==> src/rtl/axi4_arb_pkg.sv <==
// Shared types and constants for the AXI4 read-channel arbiter.
// Optional feature macro: AXI4_ARB_STATS_EN (per-master grant counters).
package axi4_arb_pkg;

   localparam int unsigned NUM_MASTERS = 2;

   localparam logic [1:0] RESP_OKAY   = 2'b00;
   localparam logic [1:0] RESP_SLVERR = 2'b10;

   localparam int unsigned CNT_WIDTH = 16;

   typedef enum logic [1:0] {
      IDLE = 2'd0,
      ADDR = 2'd1,
      DATA = 2'd2
   } arb_state_e;

   // Saturating increment: holds at all-ones instead of wrapping.
   function automatic logic [CNT_WIDTH-1:0] sat_inc16(input logic [CNT_WIDTH-1:0] val);
      logic [CNT_WIDTH-1:0] res;
      if (val == {CNT_WIDTH{1'b1}}) begin
         res = val;
      end else begin
         res = val + {{(CNT_WIDTH-1){1'b0}}, 1'b1};
      end
      return res;
   endfunction

endpackage

==> src/rtl/axi4_rr_arbiter.sv <==
// Two-requester round-robin pick. Purely combinational; the caller owns
// the last_grant history so the same pick can serve read and write arbiters.
module axi4_rr_arbiter
   import axi4_arb_pkg::*;
(
   input  logic [1:0] req_i,
   input  logic       last_grant_i,
   output logic       grant_o,
   output logic       valid_o
);

   // Lone requester wins; on a tie the master that was not served last wins.
   always_comb begin
      valid_o = |req_i;
      grant_o = 1'b0;
      case (req_i)
         2'b01:   grant_o = 1'b0;
         2'b10:   grant_o = 1'b1;
         2'b11:   grant_o = ~last_grant_i;
         default: grant_o = 1'b0;
      endcase
   end

endmodule

==> src/rtl/axi4_read_arbiter.sv <==
// Two-master, one-slave AXI4 read-channel arbiter. One burst in flight at a
// time; AR is forwarded in ADDR, R beats are routed to the granted master in
// DATA until the RLAST handshake. All outputs are muxes of registered state
// and pass-through inputs, so the R path has zero latency.
// Optional feature macro: AXI4_ARB_STATS_EN adds saturating per-master
// AR-handshake counters on output grant_cnt.
module axi4_read_arbiter
   import axi4_arb_pkg::*;
#(
   parameter int unsigned DATA_WIDTH = 32,
   parameter int unsigned ADDR_WIDTH = 16
) (
   input  logic                    ACLK,
   input  logic                    ARESET,
   input  logic [2*ADDR_WIDTH-1:0] m_araddr,
   input  logic [15:0]             m_arlen,
   input  logic [5:0]              m_arsize,
   input  logic [1:0]              m_arvalid,
   output logic [1:0]              m_arready,
   output logic [2*DATA_WIDTH-1:0] m_rdata,
   output logic [3:0]              m_rresp,
   output logic [1:0]              m_rvalid,
   output logic [1:0]              m_rlast,
   input  logic [1:0]              m_rready,
   output logic [ADDR_WIDTH-1:0]   s_araddr,
   output logic [7:0]              s_arlen,
   output logic [2:0]              s_arsize,
   output logic                    s_arvalid,
   input  logic                    s_arready,
   input  logic [DATA_WIDTH-1:0]   s_rdata,
   input  logic [1:0]              s_rresp,
   input  logic                    s_rvalid,
   input  logic                    s_rlast,
   output logic                    s_rready
`ifdef AXI4_ARB_STATS_EN
   ,
   output logic [2*CNT_WIDTH-1:0]  grant_cnt
`endif
);

   arb_state_e state_q, state_d;
   logic       grant_q, grant_d;
   logic       last_grant_q, last_grant_d;
   logic       arb_grant_s;
   logic       arb_valid_s;
   logic       ar_hs_s;
   logic       r_last_hs_s;

   axi4_rr_arbiter u_rr (
      .req_i        (m_arvalid),
      .last_grant_i (last_grant_q),
      .grant_o      (arb_grant_s),
      .valid_o      (arb_valid_s)
   );

   // Handshake qualifiers used by both the FSM and the optional counters.
   assign ar_hs_s     = (state_q == ADDR) && m_arvalid[grant_q] && s_arready;
   assign r_last_hs_s = (state_q == DATA) && s_rvalid && m_rready[grant_q] && s_rlast;

   // State, grant and fairness history registers; last_grant resets to 1 so master 0 wins the first tie.
   always_ff @(posedge ACLK or posedge ARESET) begin
      if (ARESET) begin
         state_q      <= IDLE;
         grant_q      <= 1'b0;
         last_grant_q <= 1'b1;
      end else begin
         state_q      <= state_d;
         grant_q      <= grant_d;
         last_grant_q <= last_grant_d;
      end
   end

   // Next-state logic: arbitrate in IDLE, wait for AR handshake in ADDR, wait for RLAST in DATA.
   always_comb begin
      state_d      = state_q;
      grant_d      = grant_q;
      last_grant_d = last_grant_q;
      case (state_q)
         IDLE: begin
            if (arb_valid_s) begin
               grant_d = arb_grant_s;
               state_d = ADDR;
            end else begin
               state_d = IDLE;
            end
         end
         ADDR: begin
            // A master withdrawing arvalid is a protocol violation; drop the grant without
            // touching last_grant so fairness history is not disturbed.
            if (!m_arvalid[grant_q]) begin
               state_d = IDLE;
            end else if (s_arready) begin
               state_d = DATA;
            end else begin
               state_d = ADDR;
            end
         end
         DATA: begin
            if (r_last_hs_s) begin
               last_grant_d = grant_q;
               state_d      = IDLE;
            end else begin
               state_d = DATA;
            end
         end
         default: begin
            state_d = IDLE;
         end
      endcase
   end

   // Output muxes: everything idles at zero, ADDR exposes the granted AR, DATA routes R to the granted master.
   always_comb begin
      s_araddr  = {ADDR_WIDTH{1'b0}};
      s_arlen   = 8'd0;
      s_arsize  = 3'd0;
      s_arvalid = 1'b0;
      m_arready = 2'b00;
      m_rdata   = {(2*DATA_WIDTH){1'b0}};
      m_rresp   = 4'd0;
      m_rvalid  = 2'b00;
      m_rlast   = 2'b00;
      s_rready  = 1'b0;
      case (state_q)
         IDLE: begin
            s_arvalid = 1'b0;
         end
         ADDR: begin
            s_araddr           = grant_q ? m_araddr[2*ADDR_WIDTH-1:ADDR_WIDTH] : m_araddr[ADDR_WIDTH-1:0];
            s_arlen            = grant_q ? m_arlen[15:8] : m_arlen[7:0];
            s_arsize           = grant_q ? m_arsize[5:3] : m_arsize[2:0];
            s_arvalid          = m_arvalid[grant_q];
            m_arready[grant_q] = s_arready;
         end
         DATA: begin
            s_rready          = m_rready[grant_q];
            m_rvalid[grant_q] = s_rvalid;
            m_rlast[grant_q]  = s_rlast;
            m_rdata           = grant_q ? {s_rdata, {DATA_WIDTH{1'b0}}} : {{DATA_WIDTH{1'b0}}, s_rdata};
            m_rresp           = grant_q ? {s_rresp, 2'b00} : {2'b00, s_rresp};
         end
         default: begin
            s_arvalid = 1'b0;
         end
      endcase
   end

`ifdef AXI4_ARB_STATS_EN
   logic [1:0][CNT_WIDTH-1:0] cnt_q, cnt_d;

   // Count completed AR handshakes per master, saturating at all-ones.
   always_comb begin
      cnt_d = cnt_q;
      if (ar_hs_s) begin
         cnt_d[grant_q] = sat_inc16(cnt_q[grant_q]);
      end else begin
         cnt_d = cnt_q;
      end
   end

   // Counter registers, cleared with the rest of the block.
   always_ff @(posedge ACLK or posedge ARESET) begin
      if (ARESET) begin
         cnt_q <= {(2*CNT_WIDTH){1'b0}};
      end else begin
         cnt_q <= cnt_d;
      end
   end

   assign grant_cnt = cnt_q;
`endif

endmodule

==> config.mk <==
export PLATFORM = ihp-sg13g2
export DESIGN_NAME = axi4_read_arbiter
export DESIGN_NICKNAME = d
export VERILOG_FILES = /design/src/rtl/axi4_arb_pkg.sv /design/src/rtl/axi4_rr_arbiter.sv /design/src/rtl/axi4_read_arbiter.sv
export SDC_FILE = /design/constraint.sdc
export NUM_CORES = 1
export LEC_CHECK = 0
export BUFFER_PORTS_ARGS = -buffer_cell sg13g2_buf_2
export CAP_MARGIN = 30
export CELL_PAD_IN_SITES_DETAIL_PLACEMENT = 1
export CELL_PAD_IN_SITES_GLOBAL_PLACEMENT = 1
export CORE_AREA = 22 22 132 135
export CTS_BUF_LIST = sg13g2_buf_16
export CTS_CLUSTER_SIZE = 6
export DETAILED_ROUTE_END_ITERATION = 6
export DIE_AREA = 0 0 154 157
export GPL_TIMING_DRIVEN = 1
export PLACE_DENSITY = 0.83
export SLEW_MARGIN = 20
export SYNTH_ARGS = -nofsm -noshare
export SYNTH_HDL_FRONTEND = slang
export SYNTH_HIERARCHICAL = 1
export SYNTH_SLANG_ARGS = --single-unit
export TNS_END_PERCENT = 20
==> constraint.sdc <==
create_clock -name ACLK -period 0.9 [get_ports ACLK]
set_input_delay 0.18 -clock ACLK [delete_from_list [all_inputs] [get_ports ACLK]]
set_output_delay 0.18 -clock ACLK [all_outputs]
set_load 0.03 [all_outputs]
==> results of run 1 <==
cell usage in the layout, fill, tap and decap left out, drive strengths merged:
master | synthesis | routed
nor2b | 1 | 1
nand3 | 1 | 1
dfrbpq | 4 | 4
buf | 16 | 254
nor2 | 2 | 2
inv | 6 | 7
a21o | 2 | 2
nand2 | 55 | 55
nand2b | 3 | 3
and2 | 74 | 74
a21oi | 30 | 30
or2 | 1 | 1
mux2 | 3 | 3
nor3 | 3 | 3
per-layer routing:
metal | part of all wire [%] | track usage, %
Metal2 | 47 | 17.71
Metal4 | 1.0 | 0
Metal5 | 0 | 0
Metal3 | 52 | 14.30
where the power goes:
part	internal (W)	switching (W)
sequential	0.000370	0.0000403
combinational	0.00269	0.00245
clock	0.000486	0.0000989
registers in the layout, indices dropped and copies added (netlist names):
name and count:
grant_q 1, last_grant_q 1, state_q 2
kinds of logic after synthesis:
logic type	count (synthesis)	share of synthesized area [%]
DFF	4	9.756
AOI/OAI and AO/OA	32	14.81
muxes	3	2.710
buffers and inverters	22	14.00
and+or+nand+nor	140	58.72
worst max-delay path: stages (launching register included):
cell      delay (ps)
dfrbpq_2         180
nand2b_2         120
nor2_2           130
buf_2            130
buf_8             80
and2_2           110
buf_8             80
cell type report:
type | instances | share of cell area, %
flip-flops and latches | 4 | 3.458
repair buffers | 251 | 64.70
inverters | 6 | 0.5919
clock inverters | 1 | 0.09346
multi-input cells | 175 | 28.82
clock buffers | 3 | 2.336
final timing paths:
check                                    startpoint                        to
min in group asynchronous                    ARESET       grant_q$_DFFE_PP0P_
max in group asynchronous                    ARESET      state_q[1]$_DFF_PP0_
setup / recovery               state_q[0]$_DFF_PP0_               m_rdata[19]
setup reg to reg               state_q[1]$_DFF_PP0_      state_q[0]$_DFF_PP0_
hold reg to reg            last_grant_q$_DFFE_PP1P_  last_grant_q$_DFFE_PP1P_
hold / removal                            s_arready      state_q[1]$_DFF_PP0_
repair_timing:
action                                  4_1_cts  5_1_grt
cloned                                        0        0
endpoints found under the setup margin      106      106
resized for setup                           157       66
endpoints found under the hold margin         0        0
setup buffers                                 6        6
pin swaps                                    52        8
through the flow:
| stage | cell area [um^2] | setup TNS, ps |
|---|---|---|
| final | 5824 | -17080 |
| after global routing | 5824 | -21980 |
| after detailed placement | 4117 | -9216 |
| after floorplan | 2079 | -2565 |
| after global placement | 4117 | -7822 |
| after CTS | 5383 | -17030 |
==> flow_metrics.py, run 1 <==
metrics = {
    "yosys": {
        "syn-cell-area_um2": 2009,
        "yosysMostFrequentCell": "and2_1",
        "syn_area_per_cell_um2": 9.993,
        "synthTopCellsByCount": "and2_1 (74), nand2_1 (55), a21oi_1 (30), buf_8 (7)",
        "synth_cell_types": 19,
        "synthTopCellsByArea": "and2_1 (33%), nand2_1 (20%), a21oi_1 (14%), dfrbpq_1 (9.8%), buf_8 (8.2%)",
        "syn_nets": 298,
        "synth_flop_cell": "dfrbpq_1",
        "synth_warnings": 4,
        "yosysTopAreaCell": "and2_1",
        "seq_area_frac_synth_pct": 9.756,
        "netlist_instances": 201,
        "synth_seq_cells": 4,
        "synth_top_area_share_pct": 33.42,
    },
    "grt": {
        "grt_pass1_vias": 2292,
        "grt_usage_pct": 7.918,
        "grt_max_degree": 9,
        "antenna_found_initial": 0,
        "grt-ovfl-total": 0,
        "grt_pass1_wl_um": 20160,
    },
    "route": {
        "drt_first_pass_iters": 4,
        "vias": 2084,
        "ant_nets": 0,
        "finalWirelength_um": 15120,
        "drc": 0,
        "wl_metal3_um": 7813,
        "post_drt_wl_per_cell_um": 34.35,
        "first_iter_violations": 94,
        "drt-metal2-wl_um": 7144,
        "wl_metal4_um": 157,
        "vias_per_cell": 4.736,
    },
    "die": {
        "ioPinCount": 200,
        "die_area_um2": 24180,
        "core-area_um2": 12050,
        "initial_utilization_pct": 16.67,
        "num_rows": 29,
        "die_w_um": 154,
        "num_tap_cells": 0,
        "dieHeight_um": 157,
    },
    "finish": {
        "insertedDiodeCount": 0,
        "fin_cells": 440,
        "n_fill_cell": 845,
        "nets": 538,
        "regArea_um2": 201.4,
        "final_util_pct": 48.34,
        "area.growth.synth_to_final_pct": 190.0,
        "multi_input_area_um2": 1678,
        "drive_gt1_share_pct": 65.00,
    },
    "power_and_ir_drop": {
        "vdd_drop_max_uv": 13760,
        "power_density_nw_per_um2": 1053,
        "p_leak_nw": 440.6,
        "power_w": 0.006136,
    },
    "worst_setup_path": {
        "worstSetupStartpointType": "flop",
        "r2r_cells": 6,
        "r2r_slack_ps": 20,
        "path_class": "flop to primary output",
        "worstPathMaxFanout": 7,
        "crit_path_end_kind": "primary output",
        "cp.required_ps": 720,
        "critPathArrivalTime_ps": 960,
    },
    "sta": {
        "worst_pin_slew_ps": 184.3,
        "max_freq_mhz": 880.7,
        "hold_viol": 0,
        "fin_crit_ps": 1135,
        "rsz0062_at_grt": "yes",
        "finalCritPeriodShare_pct": 126.2,
        "slew_headroom_pct": 92.65,
        "whs_ps": 274.3,
        "fin_ws_ps": -235.4,
        "finalSetupViolCount": 103,
        "drv_fanout": 0,
        "drv_slew": 0,
        "finalClockSkew_ps": 0.4616,
    },
    "cts": {
        "hold_buffers": 0,
        "clk_pin_slew_ps": 20,
        "htreeDepth": 1,
        "cts.path.max_buffers": 2,
        "root_buffer": "buf_16",
        "clock-sinks": 4,
        "cts_tree": "built",
        "numCtsBuffers": 3,
        "clock_latency_ps": 120,
    },
    "run": {
        "cap_violations": 0,
    },
    "status": {
        "status": "finished, violations left",
        "violations": "negative setup slack",
    },
    "placed_design": {
        "routabilityCongestion": 0.6643,
        "dpl.hpwl_um": 11920,
        "portBuffers": 199,
        "dp.cells": 424,
        "pre_cts_ws_ps": -145.5,
    },
    "worst_hold_path": {
        "holdPathStages": 2,
        "hp-class": "primary input to flop",
    },
}
No activity file was read; power rests on OpenSTA's default activity.
==> run 2: changes to the inputs <==
clock period = 0.98 ns   (was 0.9 ns; I/O delays follow)
==> run 2 against run 1 <==
The run still ends with negative setup slack unresolved. Wire length fell by 5.7%. Clock-buffer cell count did not move. Sequential power fell by 9.8%. Clock power fell by 10%. Sequential share of layout area rose by 0.20 points. Combinational power fell by 22%. Highest routed layer unchanged.
==> flow_metrics.py, run 2 (synthesis gave the netlist of run 1 again) <==
metrics = {
    "status": {
        "status": "finished, violations left",
        "violations": "negative setup slack",
    },
    "grt": {
        "grt_pass1_vias": 2255,
        "grt_max_degree": 9,
        "antenna_found_initial": 0,
        "grt-ovfl-total": 0,
        "grt_usage_pct": 7.638,
        "grt_pass1_wl_um": 19610,
    },
    "worst_setup_path": {
        "crit_buf_inv": 3,
        "cp_top_family": "simple AND/OR/NAND/NOR gates",
        "worstSetupStartpointType": "flop",
        "crit_path_end_kind": "primary output",
        "critical_path.slowest_cell": "dfrbpq_1",
        "slowest_delay_ps": 170,
        "worstPathMaxFanout": 7,
        "crit_chain": "nand2b_2 > nor2_2 > buf_8 > buf_2 > and2_1 > buf_8",
        "cpMostUsedCell": "buf_8",
        "critPathArrivalTime_ps": 920,
        "cp.required_ps": 780,
        "path_class": "flop to primary output",
    },
    "sta": {
        "finalClockSkew_ps": 0.1783,
        "whs_ps": 280.0,
        "fin_ws_ps": -132.5,
        "fin_crit_ps": 1113,
        "slew_headroom_pct": 93.86,
        "max_freq_mhz": 898.9,
        "finalSetupViolCount": 102,
        "hold_viol": 0,
        "finalCritPeriodShare_pct": 113.5,
        "rsz0062_at_grt": "yes",
        "drv_slew": 0,
        "worst_pin_slew_ps": 153.8,
        "drv_fanout": 0,
    },
    "route": {
        "first_iter_violations": 79,
        "vias_per_cell": 4.753,
        "wl_metal3_um": 7229,
        "drc": 0,
        "drt-metal2-wl_um": 6907,
        "drt_first_pass_iters": 4,
        "post_drt_wl_per_cell_um": 33.14,
        "vias": 2044,
        "ant_nets": 0,
        "wl_metal4_um": 113,
        "finalWirelength_um": 14250,
    },
    "cts": {
        "clock-sinks": 4,
        "clock_latency_ps": 120,
        "cts_tree": "built",
        "cts.path.max_buffers": 2,
        "numCtsBuffers": 3,
        "root_buffer": "buf_16",
        "clk_pin_slew_ps": 20,
        "htreeDepth": 1,
    },
    "die": {
        "dieHeight_um": 157,
        "num_tap_cells": 0,
        "die_area_um2": 24180,
        "die_w_um": 154,
        "num_rows": 29,
        "initial_utilization_pct": 16.67,
        "core-area_um2": 12050,
        "ioPinCount": 200,
    },
    "finish": {
        "insertedDiodeCount": 0,
        "stdcell_area_um2": 5460,
        "largest_reg_flops": 2,
        "drive_gt1_share_pct": 59.30,
        "nets": 529,
        "top_register": "state_q",
        "layout_commonest_cell": "buf_2",
        "n_fill_cell": 878,
        "final_cell_mix": "buf_2 (136), buf_8 (86), and2_1 (59)",
        "area.growth.synth_to_final_pct": 171.8,
        "reg_top3": "state_q: 2 flops, grant_q: 1 flops, last_grant_q: 1 flops",
    },
    "placed_design": {
        "dpl.hpwl_um": 11640,
        "routabilityCongestion": 0.6867,
        "placed_cell_area_um2": 4046,
        "pre_cts_ws_ps": -32.69,
        "portBuffers": 199,
    },
    "worst_hold_path": {
        "hp-class": "primary input to flop",
    },
    "power_and_ir_drop": {
        "vdd_drop_max_uv": 7484,
        "p_leak_nw": 451.0,
        "power_w": 0.004885,
        "power_density_nw_per_um2": 894.7,
    },
    "run": {
        "cap_violations": 0,
    },
}
-- run 2: cell count changes in the layout (fill, tap and decap cells not counted), moves of 4 or more --
cell	previous run	this run
a21oi_1	13	28
buf_2	129	136
a21oi_2	17	2
buf_4	8	4
and2_1	55	59
and2_2	19	15
buf_8	99	86
-- run 2: cell type report --
cell class | instances | area, um^2 | area share, %
Sequential cell | 4 | 199.6 | 3.656
Inverter | 6 | 34.47 | 0.6314
Clock buffer | 3 | 136.1 | 2.493
Multi-Input combinational cell | 175 | 1577 | 28.88
Timing Repair Buffer | 242 | 3513 | 64.34
-- run 2: per-layer routing --
metal | vias up | part of all wire [%] | GRT usage, %
Metal4 | 0 | 0.79 | 0
Metal5 | - | 0 | 0
Metal3 | 18 | 51 | 13.38
Metal1 | 1089 | - | -
Metal2 | 937 | 48 | 17.66
-- run 2: per-stage QoR --
step           cells  utilization, %  setup TNS (ps)
6_report         430           45.31           -8814
5_1_grt          430           45.31          -14190
4_1_cts          426           44.13           -9551
3_5_place_dp     421           33.58          -324.1
3_3_place_gp     421           33.58          -133.2
2_1_floorplan    201               -               0
-- run 2: worst paths after layout --
kind	from	end	slack [ps]	depth (start not counted)
max	state_q[0]$_DFF_PP0_	m_rdata[46]	-130	6
min	s_arready	state_q[1]$_DFF_PP0_	280	2
max reg2reg	state_q[1]$_DFF_PP0_	state_q[0]$_DFF_PP0_	100	6
min reg2reg	last_grant_q$_DFFE_PP1P_	last_grant_q$_DFFE_PP1P_	310	1
max in group asynchronous	ARESET	last_grant_q$_DFFE_PP1P_	610	2
min in group asynchronous	ARESET	state_q[1]$_DFF_PP0_	350	2
-- run 2: report_power, final --
group / switching, W / total, W / internal [W]
Combinational: 0.00203 / 0.00399 / 0.00196
Sequential: 0.0000345 / 0.000370 / 0.000336
Clock: 0.0000821 / 0.000526 / 0.000443
-- run 2: worst reg2reg max path, stage by stage, from the launching register on --
cell	delay (ps)
dfrbpq_2	180
buf_2	80
nand2b_1	110
buf_8	110
a21oi_2	90
buf_1	100
a21o_1	100
-- run 2: timing repair --
item	CTS	global route
hold buffers	0	0
setup buffers	2	4
resized for setup	152	31
cloned	0	0
pin swaps	61	8
setup endpoints to repair	103	103
